[src/rtl/ecp5pll_phase_sweep.sv]
// ECP5 PLL phase sweeper: steps the SDRAM clock phase through every position, scores each with
// the memory tester, then parks the phase at the centre of the longest circular passing window.
module ecp5pll_phase_sweep #(
  parameter int C_STEPS      = 16,
  parameter int C_PULSE      = 4,
  parameter int C_SETTLE     = 1024,
  parameter int C_DWELL      = 1048576,
  parameter int C_MIN_PASS   = 1,
  parameter int C_INIT_PHASE = 0,
  localparam int C_PW        = $clog2(C_STEPS)
) (
  input  logic               clk,
  input  logic               rst_n,
  input  logic               start,
  input  logic               inc,
  input  logic               dec,
  input  logic [31:0]        passcount,
  input  logic [31:0]        failcount,
  output logic               phasedir,
  output logic               phasestep,
  output logic               phaseloadreg,
  output logic               tester_rst_n,
  output logic [C_PW-1:0]    phase,
  output logic [C_STEPS-1:0] pass_map,
  output logic [C_PW-1:0]    best_start,
  output logic [C_PW:0]      best_len,
  output logic               busy,
  output logic               done,
  output logic               fail,
  output logic [3:0]         dbg_state
);

  // Handshake: start/inc/dec are single-cycle strobes without a ready; they are accepted only
  // while busy is low (IDLE or DONE) and dropped otherwise. start beats inc/dec; inc+dec cancel.

  typedef enum logic [3:0] {
    S_IDLE, S_DONE, S_SETUP, S_HI, S_LO, S_SETTLE, S_DWELL, S_EVAL, S_SCAN, S_PICK, S_SEEK
  } state_t;

  localparam logic [C_PW-1:0] LAST_K     = C_PW'(C_STEPS - 1);
  localparam logic [C_PW:0]   FULL       = (C_PW+1)'(C_STEPS);
  localparam logic [C_PW:0]   SCAN_LAST  = (C_PW+1)'(2 * C_STEPS - 1);
  localparam logic [31:0]     PULSE_LAST = 32'(C_PULSE - 1);
  localparam logic [31:0]     SETTLE_LAST = 32'(C_SETTLE - 1);
  localparam logic [31:0]     DWELL_LAST = 32'(C_DWELL - 1);

  state_t            state, state_d, ret, ret_d;
  logic              dir_d;
  logic [31:0]       cnt, cnt_d;
  logic [C_PW-1:0]   p0, k, target, scan_pos;
  logic [C_PW:0]     scan_i, run, run_nx;
  logic [31:0]       snap_p, snap_f;
  logic              eval_pass, scan_bit;

  // ret remembers where a step primitive hands control back to.
  always_comb begin
    state_d = state;
    ret_d   = ret;
    dir_d   = phasedir;
    case (state)
      S_IDLE, S_DONE: begin
        if (start) begin
          state_d = S_SETTLE;
        end else if (inc ^ dec) begin
          state_d = S_SETUP;
          dir_d   = dec;
          ret_d   = state;
        end
      end
      S_SETUP:  state_d = S_HI;
      S_HI:     if (cnt == PULSE_LAST) state_d = S_LO;
      S_LO:     if (cnt == PULSE_LAST) state_d = ret;
      S_SETTLE: if (cnt == SETTLE_LAST) state_d = S_DWELL;
      S_DWELL:  if (cnt == DWELL_LAST) state_d = S_EVAL;
      S_EVAL: begin
        state_d = S_SETUP;
        dir_d   = 1'b0;
        ret_d   = (k == LAST_K) ? S_SCAN : S_SETTLE;
      end
      S_SCAN:   if (scan_i == SCAN_LAST) state_d = S_PICK;
      S_PICK:   state_d = (best_len == '0 || best_len == FULL) ? S_DONE : S_SEEK;
      S_SEEK: begin
        if (phase == target) begin
          state_d = S_DONE;
        end else begin
          state_d = S_SETUP;
          dir_d   = 1'b0;
          ret_d   = S_SEEK;
        end
      end
      default:  state_d = S_IDLE;
    endcase
  end

  assign cnt_d = (state_d != state) ? '0 : cnt + 32'd1;

  assign scan_pos = p0 + scan_i[C_PW-1:0];
  assign scan_bit = pass_map[scan_pos];

  always_comb begin
    run_nx = '0;
    if (scan_bit) run_nx = (run == FULL) ? run : run + (C_PW+1)'(1);
  end

  // Counter differences are taken mod 2^32 so tester counter wrap is harmless.
  assign eval_pass = ((failcount - snap_f) == 32'd0) &&
                     ((passcount - snap_p) >= 32'(C_MIN_PASS));

  always_ff @(posedge clk) begin
    if (!rst_n) begin
      state        <= S_IDLE;
      ret          <= S_IDLE;
      cnt          <= '0;
      phasedir     <= 1'b0;
      phasestep    <= 1'b0;
      tester_rst_n <= 1'b1;
      phase        <= C_PW'(C_INIT_PHASE);
      pass_map     <= '0;
      best_start   <= '0;
      best_len     <= '0;
      fail         <= 1'b0;
      p0           <= '0;
      k            <= '0;
      target       <= '0;
      snap_p       <= '0;
      snap_f       <= '0;
      scan_i       <= '0;
      run          <= '0;
    end else begin
      state        <= state_d;
      ret          <= ret_d;
      cnt          <= cnt_d;
      phasedir     <= dir_d;
      phasestep    <= (state_d == S_HI);
      tester_rst_n <= (state_d != S_SETTLE);
      if (state == S_HI && state_d == S_LO)
        phase <= phasedir ? phase - C_PW'(1) : phase + C_PW'(1);
      case (state)
        S_IDLE, S_DONE: begin
          if (start) begin
            p0         <= phase;
            pass_map   <= '0;
            fail       <= 1'b0;
            k          <= '0;
            best_len   <= '0;
            best_start <= '0;
          end
        end
        S_DWELL: begin
          if (cnt == 32'd0) begin
            snap_p <= passcount;
            snap_f <= failcount;
          end
        end
        S_EVAL: begin
          pass_map[phase] <= eval_pass;
          if (k != LAST_K) k <= k + C_PW'(1);
          scan_i <= '0;
          run    <= '0;
        end
        S_SCAN: begin
          run    <= run_nx;
          scan_i <= scan_i + (C_PW+1)'(1);
          // Strictly greater keeps the earliest window on ties.
          if (run_nx > best_len) begin
            best_len   <= run_nx;
            best_start <= scan_pos - run_nx[C_PW-1:0] + C_PW'(1);
          end
        end
        S_PICK: begin
          if (best_len == '0) fail <= 1'b1;
          else if (best_len == FULL) best_start <= p0;
          else target <= best_start + best_len[C_PW:1];
        end
        default: ;
      endcase
    end
  end

  assign phaseloadreg = 1'b0;
  assign busy         = (state != S_IDLE) && (state != S_DONE);
  assign done         = (state == S_DONE);
  assign dbg_state    = state;

endmodule

[config.mk]
export PLATFORM = asap7
export DESIGN_NAME = ecp5pll_phase_sweep
export DESIGN_NICKNAME = d
export VERILOG_FILES = /design/src/rtl/ecp5pll_phase_sweep.sv
export SDC_FILE = /design/constraint.sdc
export NUM_CORES = 1
export LEC_CHECK = 0
export BUFFER_PORTS_ARGS = -buffer_cell BUFx2_ASAP7_75t_R
export CAP_MARGIN = 25
export CORE_MARGIN = 2
export CORE_UTILIZATION = 45
export CORNER = BC
export CTS_BUF_LIST = BUFx16f_ASAP7_75t_R
export DETAILED_ROUTE_END_ITERATION = 8
export GPL_ROUTABILITY_DRIVEN = 0
export PLACE_DENSITY = 0.63
export SLEW_MARGIN = 20
export SYNTH_ARGS = -nofsm -noshare
export SYNTH_HDL_FRONTEND = slang
export SYNTH_SLANG_ARGS = --single-unit
[constraint.sdc]
# times in ps, capacitances in fF
create_clock -name clk -period 620 [get_ports clk]
set_input_delay 124 -clock clk [delete_from_list [all_inputs] [get_ports clk]]
set_output_delay 124 -clock clk [all_outputs]
set_load 5 [all_outputs]
### After elaboration in Yosys (flattened, before gate mapping)

Index checks and enable logic that the tools add are counted.

* register bits: 159
* latch bits: 0
* RAM bits: 0
* bits in read-only memories: 0
* output and inout port bits: 40
* memories kept: 0

* add/subtract/negate cells: 12
* multipliers: 0
* div/mod/pow operators: 0
* $lt $le $gt $ge: 5
* equal/unequal tests: 33
* shifts and indexed selects: 0
* multiplexer cells: 44
* bitwise operators: 4
* reduce and logical (&&, ||, !) cells: 27

Operator list (number)
* $mux W4: 18
* $logic_not A32 Y1: 2
* $sub A32 B32 Y32: 2
* $pmux W4 S10: 1
* $add A32 B1 Y32 const B: 1
* $eq A32 B10 Y1 const B: 1
* $eq A32 B2 Y1 const B: 1
* $eq A32 B20 Y1 const B: 1
* $ge A32 B1 Y1 const B: 1
* $pmux W16 S2: 1
* $pmux W5 S2: 3
* $pmux W4 S3: 2
* $eq A4 B3 Y1 const B: 5
* $mux W5: 4
* $ne A2 B2 Y1 const B: 9
* $bwmux W16: 1
* $eq A4 B4 Y1 const B: 4
* $mux W16: 1
* $eq A5 B5 Y1 const B: 3
* $add A4 B1 Y4 const B: 3
* $eq A4 B2 Y1 const B: 3
* $reduce_and A3 Y1: 4
* $add A5 B1 Y5 const B: 2
* $lt A4 B5 Y1 const B: 2
* 31 further kinds: 50

### Longest topological paths before layout

Gate-level depths: netlist of run 1.

* depth after elaboration: 8
* mapped depth: 20
* gate-level depth less buffers: 18

### Least setup slack after synthesis of run 1

OpenSTA, ideal clock, no wires.

* path kind: register -> register
* from: register scan_i[0]
* to: register best_start[3]
* setup time: 15.2 ps
* data arrival time: 443.6 ps
* slack: 161.2 ps
* stages on the path, launching flop included: 18
* path through: DFFHQNx1 > BUFx2 > OR2x2 > FAx1 > INVx1 > OA211x2 > OR3x1 > NAND3x1 > BUFx2 > AO21x1 > XNOR2x2 > AND2x2 > FAx1 > XNOR2x2 > XNOR2x2 > XNOR2x2 > OAI22x1 > OA211x2

* cells in the longest elaborated chain, start to end: 8
* elaborated cells between the ends (all ways): 11
* those cells by class: add/sub: 3; order compare: 1; eq/ne: 1; mux: 5; reduce/logical: 1

RTL lines
* from (decl): RTL line 51 `logic [C_PW:0] scan_i, run, run_nx;`
* from (signal assigned): RTL line 163 `scan_i <= scan_i + (C_PW+1)'(1);`
* $add A4 B4 Y4 *: RTL line 97 `assign scan_pos = p0 + scan_i[C_PW-1:0];`
* $bmux W1 S4: RTL line 98 `assign scan_bit = pass_map[scan_pos];`
* $mux W1 (implied by the code): RTL line 98
* $mux W5: RTL line 102 `if (scan_bit) run_nx = (run == FULL) ? run : run + (C_PW+1)'(1);`
* $sub A4 B4 Y4: RTL line 167 `best_start <= scan_pos - run_nx[C_PW-1:0] + C_PW'(1);`
* $add A4 B1 Y4: RTL line 167
* $mux W4: RTL line 165 `if (run_nx > best_len) begin`
* $pmux W4 S3: RTL line 138 `case (state)`
* to (signal assigned): RTL line 167
* to (signal assigned): RTL line 172 `else if (best_len == FULL) best_start <= p0;`
* to (decl): RTL line 25 `output logic [C_PW-1:0] best_start,`

Mark *: on every way between the ends. The rest lies on a longest branch, timed or not. The select of a mux whose other input is x is not followed.
A chain may end at the register's enable or synchronous reset.

### Worst setup path after layout of run 1

Same ends and word-level chain as after synthesis.

==> metrics.cfg, run 1 <==
[clocking]
postCtsSetupRepairBufs = 0
cts-root-buf = BUFx16f
h-tree-depth = 4
ctsHoldBuffers = 0
clkLatencyLatePin_ps = 51
ctsResizeCount = 0
clk_path_buf_depth = 2
numCtsBuffers = 17
cts.sinks = 159
cts_tree = done
clk_pin_slew_worst_paths_ps = 12

[critical_path]
critPathSlowestCell = FAx1
start_kind = flip-flop
max_stage_delay_ps = 79
path_cells = OR2x2 -> FAx1 -> OA211x2 -> OR3x1 -> NAND3x1 -> AO21x1 -> XNOR2x2 -> AND2x2 -> FAx1 -> XNOR2x2 -> XNOR2x2 -> XNOR2x2 -> OAI22x1 -> OA211x2
crit_arrival_ps = 531
critPathTopFamily = compound AO/OA/AOI/OAI gates
required_ps = 663
critPathCaptureType = flip-flop
critical_path_class = reg2reg
crit_fanout = 11
cp.buffers_inverters = 0
path_common_cell = XNOR2x2

[pwr]
intPower_mw = 0.8492
p_seq_frac = 0.344
p_per_area_mw_per_mm2 = 6034
switching_share = 0.3184
comb_power_share = 0.258
p_switching_mw = 0.3967
p_leak_nw = 139.0
clkPwrFrac = 0.398
ir_worst_vdd_mv = 3.491

[place]
place_ws_ps = 128.4
port_buffers = 107
dpl_cell_area_um2 = 197.2
dp_hpwl_mm = 3.154

[route]
firstDrtPassIters = 4
vias_per_cell = 8.136
via_count = 14130
drt_wl_total_mm = 4.087
drtIter0Drc = 364
ant_nets = 0
post_drt_wl_per_cell_um = 2.353
drc = 0

[global_route]
grtUsageTotal = 0.08024
grt_start_max_net_pins = 62
overflow = 0
grt_first_pass_wirelength_mm = 6.470
grt_pass1_vias = 12690

[layout]
final_area_um2 = 206.5
areaGrowthSynthToFinish_pct = 8.895
final_cell_mix = DFFHQNx1, OA211x2, NAND2x1
fillers = 2131
layout_commonest_cell = DFFHQNx1
fin_nets = 1648
regArea_um2 = 46.36
multi_input_area_um2 = 134.6
n_antenna_cell = 0
drive_above_1_share = 0.4430

[timing]
hold_violations = 0
min_period_over_period = 0.7873
setup_viol = 0
fin_tns_setup_ps = 0
worst_slack_ps = 131.9
holdWs_ps = 40.10
post-route-min-period_ps = 488.1
max_freq_ghz = 2.049
fin_skew_ps = 7.386
worst_pin_slew_ps = 179.8
max_slew_margin = 0.4380
rsz0062_at_grt = false
maxSlewViolCount = 0

[logic_synthesis]
synthCells = 1512
ys_seq_elements = 159
netlist.area_leader.share = 0.2445
synthTopCellsByArea = DFFHQNx1, OA211x2, XOR2x2
synth.net_count = 1586
yosysWarnings = 1
synth_async_sr_flop_share = 0
synth_flop_cell = DFFHQNx1
yosys.area.top_type = DFFHQNx1
netlist_area_um2 = 189.6
syn_avg_cell_area_um2 = 0.1254
yosysUniqueCellTypes = 42
ys_seq_area_frac = 0.2445

[min_path]
worstHoldPathType = reg2reg

[die]
die_y_um = 24.53
core_um2 = 414.4
rows = 75
num_io_pins = 109
die_x_um = 24.53
start_util = 0.4576
die_area_um2 = 601.6

[outcome]
status = completed

[flow_run]
drv_cap = 0

[sequential cells by signal (all words and copies together) (netlist names), 4 cells and up]
name	flops
run	5
k	4
phase	4
pass_map	16
p0	4
best_start	4
cnt	32
ret	4
snap_p	32
snap_f	32
target	4
best_len	5
scan_i	5
dbg_state	4
[stage by stage]
stage / instances / utilization / power (mW)
finish: 1737 / 0.4983 / 1.246
global route: 1737 / 0.4983 / 1.282
CTS: 1737 / 0.4983 / 1.253
detailed placement: 1705 / 0.4758 / 0.7615
global placement: 1705 / 0.4758 / 0.7608
floorplan: 1512 / - / 0.7175
[final timing paths]
check | startpoint | end | slack [ps] | cells after the start
max | scan_i[0] | best_start[3] | 132 | 14
min reg2reg | k[3] | k[3] | 40 | 1
max reg2reg | scan_i[0] | best_start[3] | 132 | 14
min | k[3] | k[3] | 40 | 1
[synth_stat cells (23+ instances only)]
cell type / number
DFFHQNx1: 159
OA211x2: 155
NAND2x1: 138
AND2x2: 109
AO21x1: 106
AND3x1: 93
XOR2x2: 89
INVx1: 83
BUFx2: 66
OA21x2: 53
XNOR2x2: 53
OR3x1: 47
AND4x1: 46
OR2x2: 43
NOR2x1: 28
MAJx2: 25
OAI21x1: 25
AO221x1: 23
[cell families after synthesis]
group,after synthesis,synth area share
AO/OA/AOI/OAI,466,0.2929
XOR/XNOR,142,0.1201
adder cells (fa/ha/maj),30,0.02268
buffers and inverters,151,0.04574
flip-flops,159,0.2445
other,1,0.0002306
AND/OR/NAND/NOR,563,0.2739
[layout make-up]
| class | count | area share |
|---|---|---|
| inverter | 83 | 0.01758 |
| timing repair buffer | 111 | 0.03947 |
| tie | 1 | 0.0002118 |
| tap | 150 | 0.02118 |
| multi-input combinational | 1201 | 0.6519 |
| clock inverter | 15 | 0.01878 |
| clock buffer | 17 | 0.02640 |
| sequential | 159 | 0.2245 |
[power groups by stage]
stage	registers, mW	logic (mW)	clock network [mW]
6_report	0.429	0.321	0.496
5_1_grt	0.430	0.335	0.516
3_5_place_dp	0.441	0.320	0
2_1_floorplan	0.434	0.284	0
4_1_cts	0.429	0.321	0.503
3_3_place_gp	0.441	0.320	0
[routing by layer]
layer / GRT usage / vias up / wire, um
M1: - / 5671 / -
M2: 0.1845 / 7828 / 1707
M3: 0.1542 / 559 / 1938
M4: 0.02873 / 74 / 314
M5: 0.02404 / 0 / 126
M6: 0 / 0 / 0
M7: 0 / - / 0
Power figures use the tool's default switching activity.
==> inputs of run 2 (changes only) <==
Settings changed: ABC_AREA from default to 1, PLACE_DENSITY 0.63 to 0.62.
Clock period 620 ps to 480 ps, I/O delays scaled along.
==> run 2 against run 1 <==
Net effect:
- largest cell class unchanged
- area after synthesis up 15%
- cell area grew 13%
- critical endpoint unchanged
- die area grew 13%
- critical path type unchanged
- setup slack lost 74 ps
- maximum frequency is 16% higher
- count of clock-buffer cells in the layout up 2
- worst hold slack lost 0.86 ps
==> metrics.cfg, run 2 <==
[outcome]
status = completed

[timing]
max_freq_ghz = 2.368  ; +16%
fin_skew_ps = 11.00  ; +3.615 ps
min_period_over_period = 0.8799  ; +0.09261
worst_pin_slew_ps = 227.8  ; +47.96 ps
max_slew_margin = 0.2882  ; -0.1499
rsz0062_at_grt = false
maxSlewViolCount = 0  ; unchanged
fin_tns_setup_ps = 0  ; unchanged
setup_viol = 0  ; unchanged
post-route-min-period_ps = 422.4  ; -65.77 ps
hold_violations = 0  ; unchanged
worst_slack_ps = 57.62  ; -74.23 ps

[clocking]
clk_pin_slew_worst_paths_ps = 11  ; about the same
clk_path_buf_depth = 2  ; unchanged
h-tree-depth = 4  ; unchanged
postCtsSetupRepairBufs = 0  ; unchanged
numCtsBuffers = 17  ; unchanged
clkLatencyLatePin_ps = 56  ; +5 ps
cts_tree = done
cts-root-buf = BUFx16f
ctsHoldBuffers = 0  ; unchanged
cts.sinks = 159  ; unchanged
ctsResizeCount = 0  ; unchanged

[route]
post_drt_wl_per_cell_um = 2.047  ; -13%
ant_nets = 0  ; unchanged
firstDrtPassIters = 4  ; unchanged
dr_wl_m3_mm = 2.041  ; +5.3%
via_count = 14640  ; +3.6%
routed-wl-m4_um = 288  ; -8.3%
drtIter0Drc = 176  ; -52%
vias_per_cell = 6.971  ; -14%
drc = 0  ; unchanged
drt_wl_total_mm = 4.298  ; +5.2%
wl_m2_mm = 1.791  ; +4.9%

[critical_path]
endpoint = best_start[3]
critPathCaptureType = flip-flop
reg2reg_to = best_start[3]
r2r_cells = 19  ; +5
required_ps = 523  ; -140 ps
start_kind = flip-flop
crit_arrival_ps = 465  ; -66 ps
timing.rr.start = scan_i[0]
cp-startpoint = scan_i[0]
crit_fanout = 5  ; -6
critical_path_class = reg2reg
ff2ff_setup_slack_ps = 58  ; -74 ps

[die]
start_util = 0.4612  ; +0.003587
num_io_pins = 109  ; unchanged
core_um2 = 473.6  ; +14%
die_area_um2 = 677.5  ; +13%
rows = 80  ; +6.7%
die_x_um = 26.03  ; +6.1%
die_y_um = 26.03  ; +6.1%

[global_route]
grt_pass1_vias = 13630  ; +7.4%
grt_first_pass_wirelength_mm = 6.788  ; +4.9%
grtUsageTotal = 0.07704  ; -0.003202
grt_start_max_net_pins = 103  ; +66%
overflow = 0  ; unchanged

[logic_synthesis]
netlist.area_leader.share = 0.2123  ; -0.03219
synthTopCellsByArea = DFFHQNx1, NAND2x1, NOR2x1
synth.net_count = 1939  ; +22%
yosysUniqueCellTypes = 45  ; +7.1%
syn_avg_cell_area_um2 = 0.1171  ; -6.6%
synth_commonest_cells = NAND2x1, NOR2x1, INVx1
synth_async_sr_flop_share = 0  ; unchanged
synth_flop_cell = DFFHQNx1
synthCells = 1865  ; +23%
yosysWarnings = 1  ; unchanged
ys_seq_area_frac = 0.2123  ; -0.03219
netlist_area_um2 = 218.4  ; +15%
yosysMostFrequentCell = NAND2x1
yosys.area.top_type = DFFHQNx1
ys_seq_elements = 159  ; unchanged

[layout]
layout_commonest_cell = NAND2x1
drive_above_1_share = 0.2912  ; -0.1517
final_cell_mix = NAND2x1, NOR2x1, INVx1
fillers = 2511  ; +18%
areaGrowthSynthToFinish_pct = 6.843
n_antenna_cell = 0  ; unchanged
largestRegisters = cnt: 32 flops, snap_f: 32 flops, snap_p: 32 flops
fin_nets = 2001  ; +21%

[place]
dp_hpwl_mm = 3.460  ; +9.7%
port_buffers = 107  ; unchanged
place_ws_ps = 59.79  ; -68.61 ps

[flow_run]
drv_cap = 0  ; unchanged

[min_path]
min_delay_path_depth = 1  ; unchanged
worstHoldPathType = reg2reg

[pwr]
p_per_area_mw_per_mm2 = 7734  ; +28%
ir_worst_vdd_mv = 5.552  ; +59%
p_leak_nw = 153.4  ; +10%

[run 2: cell count changes after synthesis, sizes merged, moves of 54 or more]
cell   delta
NOR2    +235
AND2     -54
OAI21    +74
NAND2   +198
AOI21   +146
OA211    -82
INV     +148
[run 2: metal layers]
layer  track usage  share of wire
M6               0              0
M3          0.1481           0.47
M7               0              0
M5         0.02546          0.041
M2          0.1753           0.42
M4         0.02801          0.067
[run 2: report_power, final]
part           leakage, nW  internal (mW)  switching (mW)
Sequential            26.2          0.534          0.0305
Clock                 7.33          0.385           0.271
Combinational          120          0.241           0.344
Total                  153           1.16           0.645
[run 2: cell type report]
type / count / area (um2) / area share
clock inverter: 13 / 2.420 / 0.01037
tap: 160 / 4.666 / 0.02000
inverter: 231 / 10.38 / 0.04449
tie: 1 / 0.04374 / 0.0001875
sequential: 159 / 46.36 / 0.1987
timing repair buffer: 114 / 8.529 / 0.03655
multi-input combinational: 1403 / 154.8 / 0.6636
clock buffer: 19 / 6.094 / 0.02612
[run 2: worst max-delay path, cell delays in order, from the launching register on]
cell and delay [ps]:
DFFHQNx1 52, NOR2x1 14, INVx1 11, FAx1 14
INVx1 13, FAx1 31, BUFx3 21, INVx1 18
AOI21x1 11, OAI21x1 25, AOI21x1 27, XOR2x2 31
AND3x1 23, FAx1 18, XOR2x2 28, XOR2x2 26
AO21x1 12, AO21x1 14, NOR2x1 9, NOR2x1 10
[run 2: stage by stage]
stage / util / std cells / hold slack [ps] / cell area [um2] / power [mW]
final: 0.4927 / 2100 / 39.24 / 233.3 / 1.805
after global routing: 0.4927 / 2100 / 40.22 / 233.3 / 1.860
after CTS: 0.4927 / 2100 / 39.45 / 233.3 / 1.817
after global placement: 0.4748 / 2068 / 38.54 / 224.8 / 1.162
after detailed placement: 0.4748 / 2068 / 39.21 / 224.8 / 1.164
after floorplan: - / 1865 / 37.40 / 218.4 / 1.104
[run 2: how the worst min path moves through the flow]
stage | endpoint | start | slack [ps]
floorplan | target[1] | target[1] | 37
global placement | target[1] | target[1] | 39
detailed placement | target[1] | target[1] | 39
CTS | target[1] | target[1] | 39
global route | target[1] | target[1] | 40
finish | target[1] | target[1] | 39
[run 2: logic make-up (layout without fill, tap and decap cells)]
family          after synthesis  in the layout  share of synthesized area
compound gates              446            446                     0.2305
buf+inv                     302            377                    0.07858
flops                       159            159                     0.2123
fa+ha+maj                     8              8                   0.006476
simple gates                771            771                     0.3396
other cells                   1              1                  0.0002003
xor+xnor                    178            178                     0.1324
==> inputs of run 3 (changes only) <==
Settings changed: CORE_ASPECT_RATIO from default to 1.1.
==> run 3 against run 2 <==
Net effect:
- routed wire length up 0.44%
- utilization down 0.36 points
- total power down 2.8%
- first-iteration DRC count up 38%
- sequential share of layout area up 0.076 points
==> metrics.cfg, run 3 (synthesized netlist as in run 2, its figures left out) <==
[outcome]
status = completed

[route]
ant_nets = 0  ; unchanged
dr_wl_m3_mm = 2.129  ; +4.3%
drc = 0  ; unchanged
drt_wl_total_mm = 4.317  ; +0.44%
wl_m2_mm = 1.726  ; -3.6%
via_count = 14600  ; -0.25%
vias_per_cell = 6.924  ; -0.67%
drtIter0Drc = 242  ; +38%
post_drt_wl_per_cell_um = 2.047  ; about the same
firstDrtPassIters = 3  ; -1
routed-wl-m4_um = 252  ; -13%

[place]
dp_hpwl_mm = 3.506  ; +1.3%
port_buffers = 107  ; unchanged

[pwr]
p_per_area_mw_per_mm2 = 7544  ; -2.5%
ir_worst_vdd_mv = 2.622  ; -53%
p_leak_nw = 152.9  ; -0.34%

[timing]
post-route-min-period_ps = 421.4  ; -0.9734 ps
max_slew_margin = 0.2620  ; -0.02622
fin_skew_ps = 8.022  ; -2.980 ps
max_freq_ghz = 2.373  ; +0.23%
min_period_over_period = 0.8779  ; -0.002028
setup_viol = 0  ; unchanged
worst_pin_slew_ps = 236.2  ; +8.391 ps
maxSlewViolCount = 0  ; unchanged
rsz0062_at_grt = false
hold_violations = 0  ; unchanged
fin_tns_setup_ps = 0  ; unchanged
holdWs_ps = 39.85  ; +0.6060 ps

[clocking]
clk_path_buf_depth = 2  ; unchanged
cts-root-buf = BUFx16f
ctsHoldBuffers = 0  ; unchanged
cts_tree = done
h-tree-depth = 4  ; unchanged
numCtsBuffers = 17  ; unchanged
postCtsSetupRepairBufs = 0  ; unchanged
clk_pin_slew_worst_paths_ps = 10  ; about the same
cts.sinks = 159  ; unchanged
ctsResizeCount = 0  ; unchanged
clkLatencyLatePin_ps = 51  ; -5 ps

[critical_path]
ff2ff_setup_slack_ps = 59  ; about the same
critPathSlowestCell = DFFHQNx1
max_stage_delay_ps = 51  ; about the same
crit_fanout = 5  ; unchanged
start_kind = flip-flop
crit_arrival_ps = 460  ; -5 ps
required_ps = 518  ; -4 ps
path_cells = NOR2x1 -> INVx1 -> FAx1 -> INVx1 -> FAx1 -> BUFx3 -> INVx1 -> AOI21x1 -> OAI21x1 -> AOI21x1 -> XOR2x2 -> AND3x1 -> FAx1 -> XOR2x2 -> XOR2x2 -> AO21x1 -> AO21x1 -> NOR2x1 -> NOR2x1
critPathCaptureType = flip-flop
critical_path_class = reg2reg

[die]
start_util = 0.4596  ; -0.001585
core_um2 = 475.2  ; +0.34%
die_area_um2 = 677.7  ; about the same
die_x_um = 25.00  ; -3.9%
die_y_um = 27.10  ; +4.1%
rows = 84  ; +5.0%
num_io_pins = 109  ; unchanged

[layout]
layout_commonest_cell = NAND2x1
drive_above_1_share = 0.2901  ; -0.001180
final_cell_mix = NAND2x1, NOR2x1, INVx1
n_antenna_cell = 0  ; unchanged
fin_nets = 2002  ; +0.050%
fillers = 2548  ; +1.5%
utilization = 0.4892  ; -0.003565
largestRegisters = cnt: 32 flops, snap_f: 32 flops, snap_p: 32 flops
areaGrowthSynthToFinish_pct = 6.436

[global_route]
grt_pass1_vias = 13850  ; +1.6%
overflow = 0  ; unchanged
grt_first_pass_wirelength_mm = 6.899  ; +1.6%
grtUsageTotal = 0.07828  ; +0.001238
grt_start_max_net_pins = 103  ; unchanged

[min_path]
worstHoldPathType = reg2reg

[flow_run]
drv_cap = 0  ; unchanged

[run 3: area by class of cell]
cell class,instances,area (um2),share of cell area
Clock buffer,18,5.774,0.02484
Clock inverter,14,1.531,0.006586
Inverter,231,10.38,0.04466
Multi-Input combinational cell,1403,154.8,0.6661
Sequential cell,159,46.36,0.1995
Tap cell,168,4.899,0.02108
Tie cell,1,0.04374,0.0001882
Timing Repair Buffer,115,8.617,0.03707
[run 3: path summary, 6_finish.rpt]
| kind | start | endpoint | cells past startpoint |
|---|---|---|---|
| min | target[1] | target[1] | 1 |
| max reg2reg | scan_i[0] | best_start[3] | 19 |
| max | scan_i[0] | best_start[3] | 19 |
| min reg2reg | target[1] | target[1] | 1 |
[run 3: routing by layer]
layer  vias to the layer above  global-route usage  share of wire
M1                        6064                   -              -
M2                        7994              0.1720           0.40
M5                           2             0.03024          0.048
M6                           0                   0              0
M4                          93             0.02183          0.058
M3                         450              0.1567           0.49
M7                           -                   0              0
[run 3: worst max-delay path, delay by kind of cell, from the launching register on]
kind,cells,cell delay [ps]
AO/OA/AOI/OAI,5,89
XOR/XNOR,3,85
adder cells (fa/ha/maj),3,63
buffers and inverters,4,62
flip-flops,1,51
AND/OR/NAND/NOR,4,54
[run 3: through the flow]
step | setup WS (ps) | instances | instance area (um2) | power [mW]
floorplan | 50.69 | 1865 | 218.4 | 1.104
global placement | 64.82 | 2077 | 225.1 | 1.162
detailed placement | 58.82 | 2077 | 225.1 | 1.164
CTS | 56.58 | 2109 | 232.4 | 1.767
global route | 40.94 | 2109 | 232.4 | 1.810
finish | 58.60 | 2109 | 232.4 | 1.754
[run 3: power by group]
group	internal, mW	switching, mW	leakage, nW	total, mW
clock network	0.358	0.248	6.65	0.606
logic	0.239	0.343	120	0.582
registers	0.534	0.0308	26.2	0.565
total	1.13	0.622	153	1.75
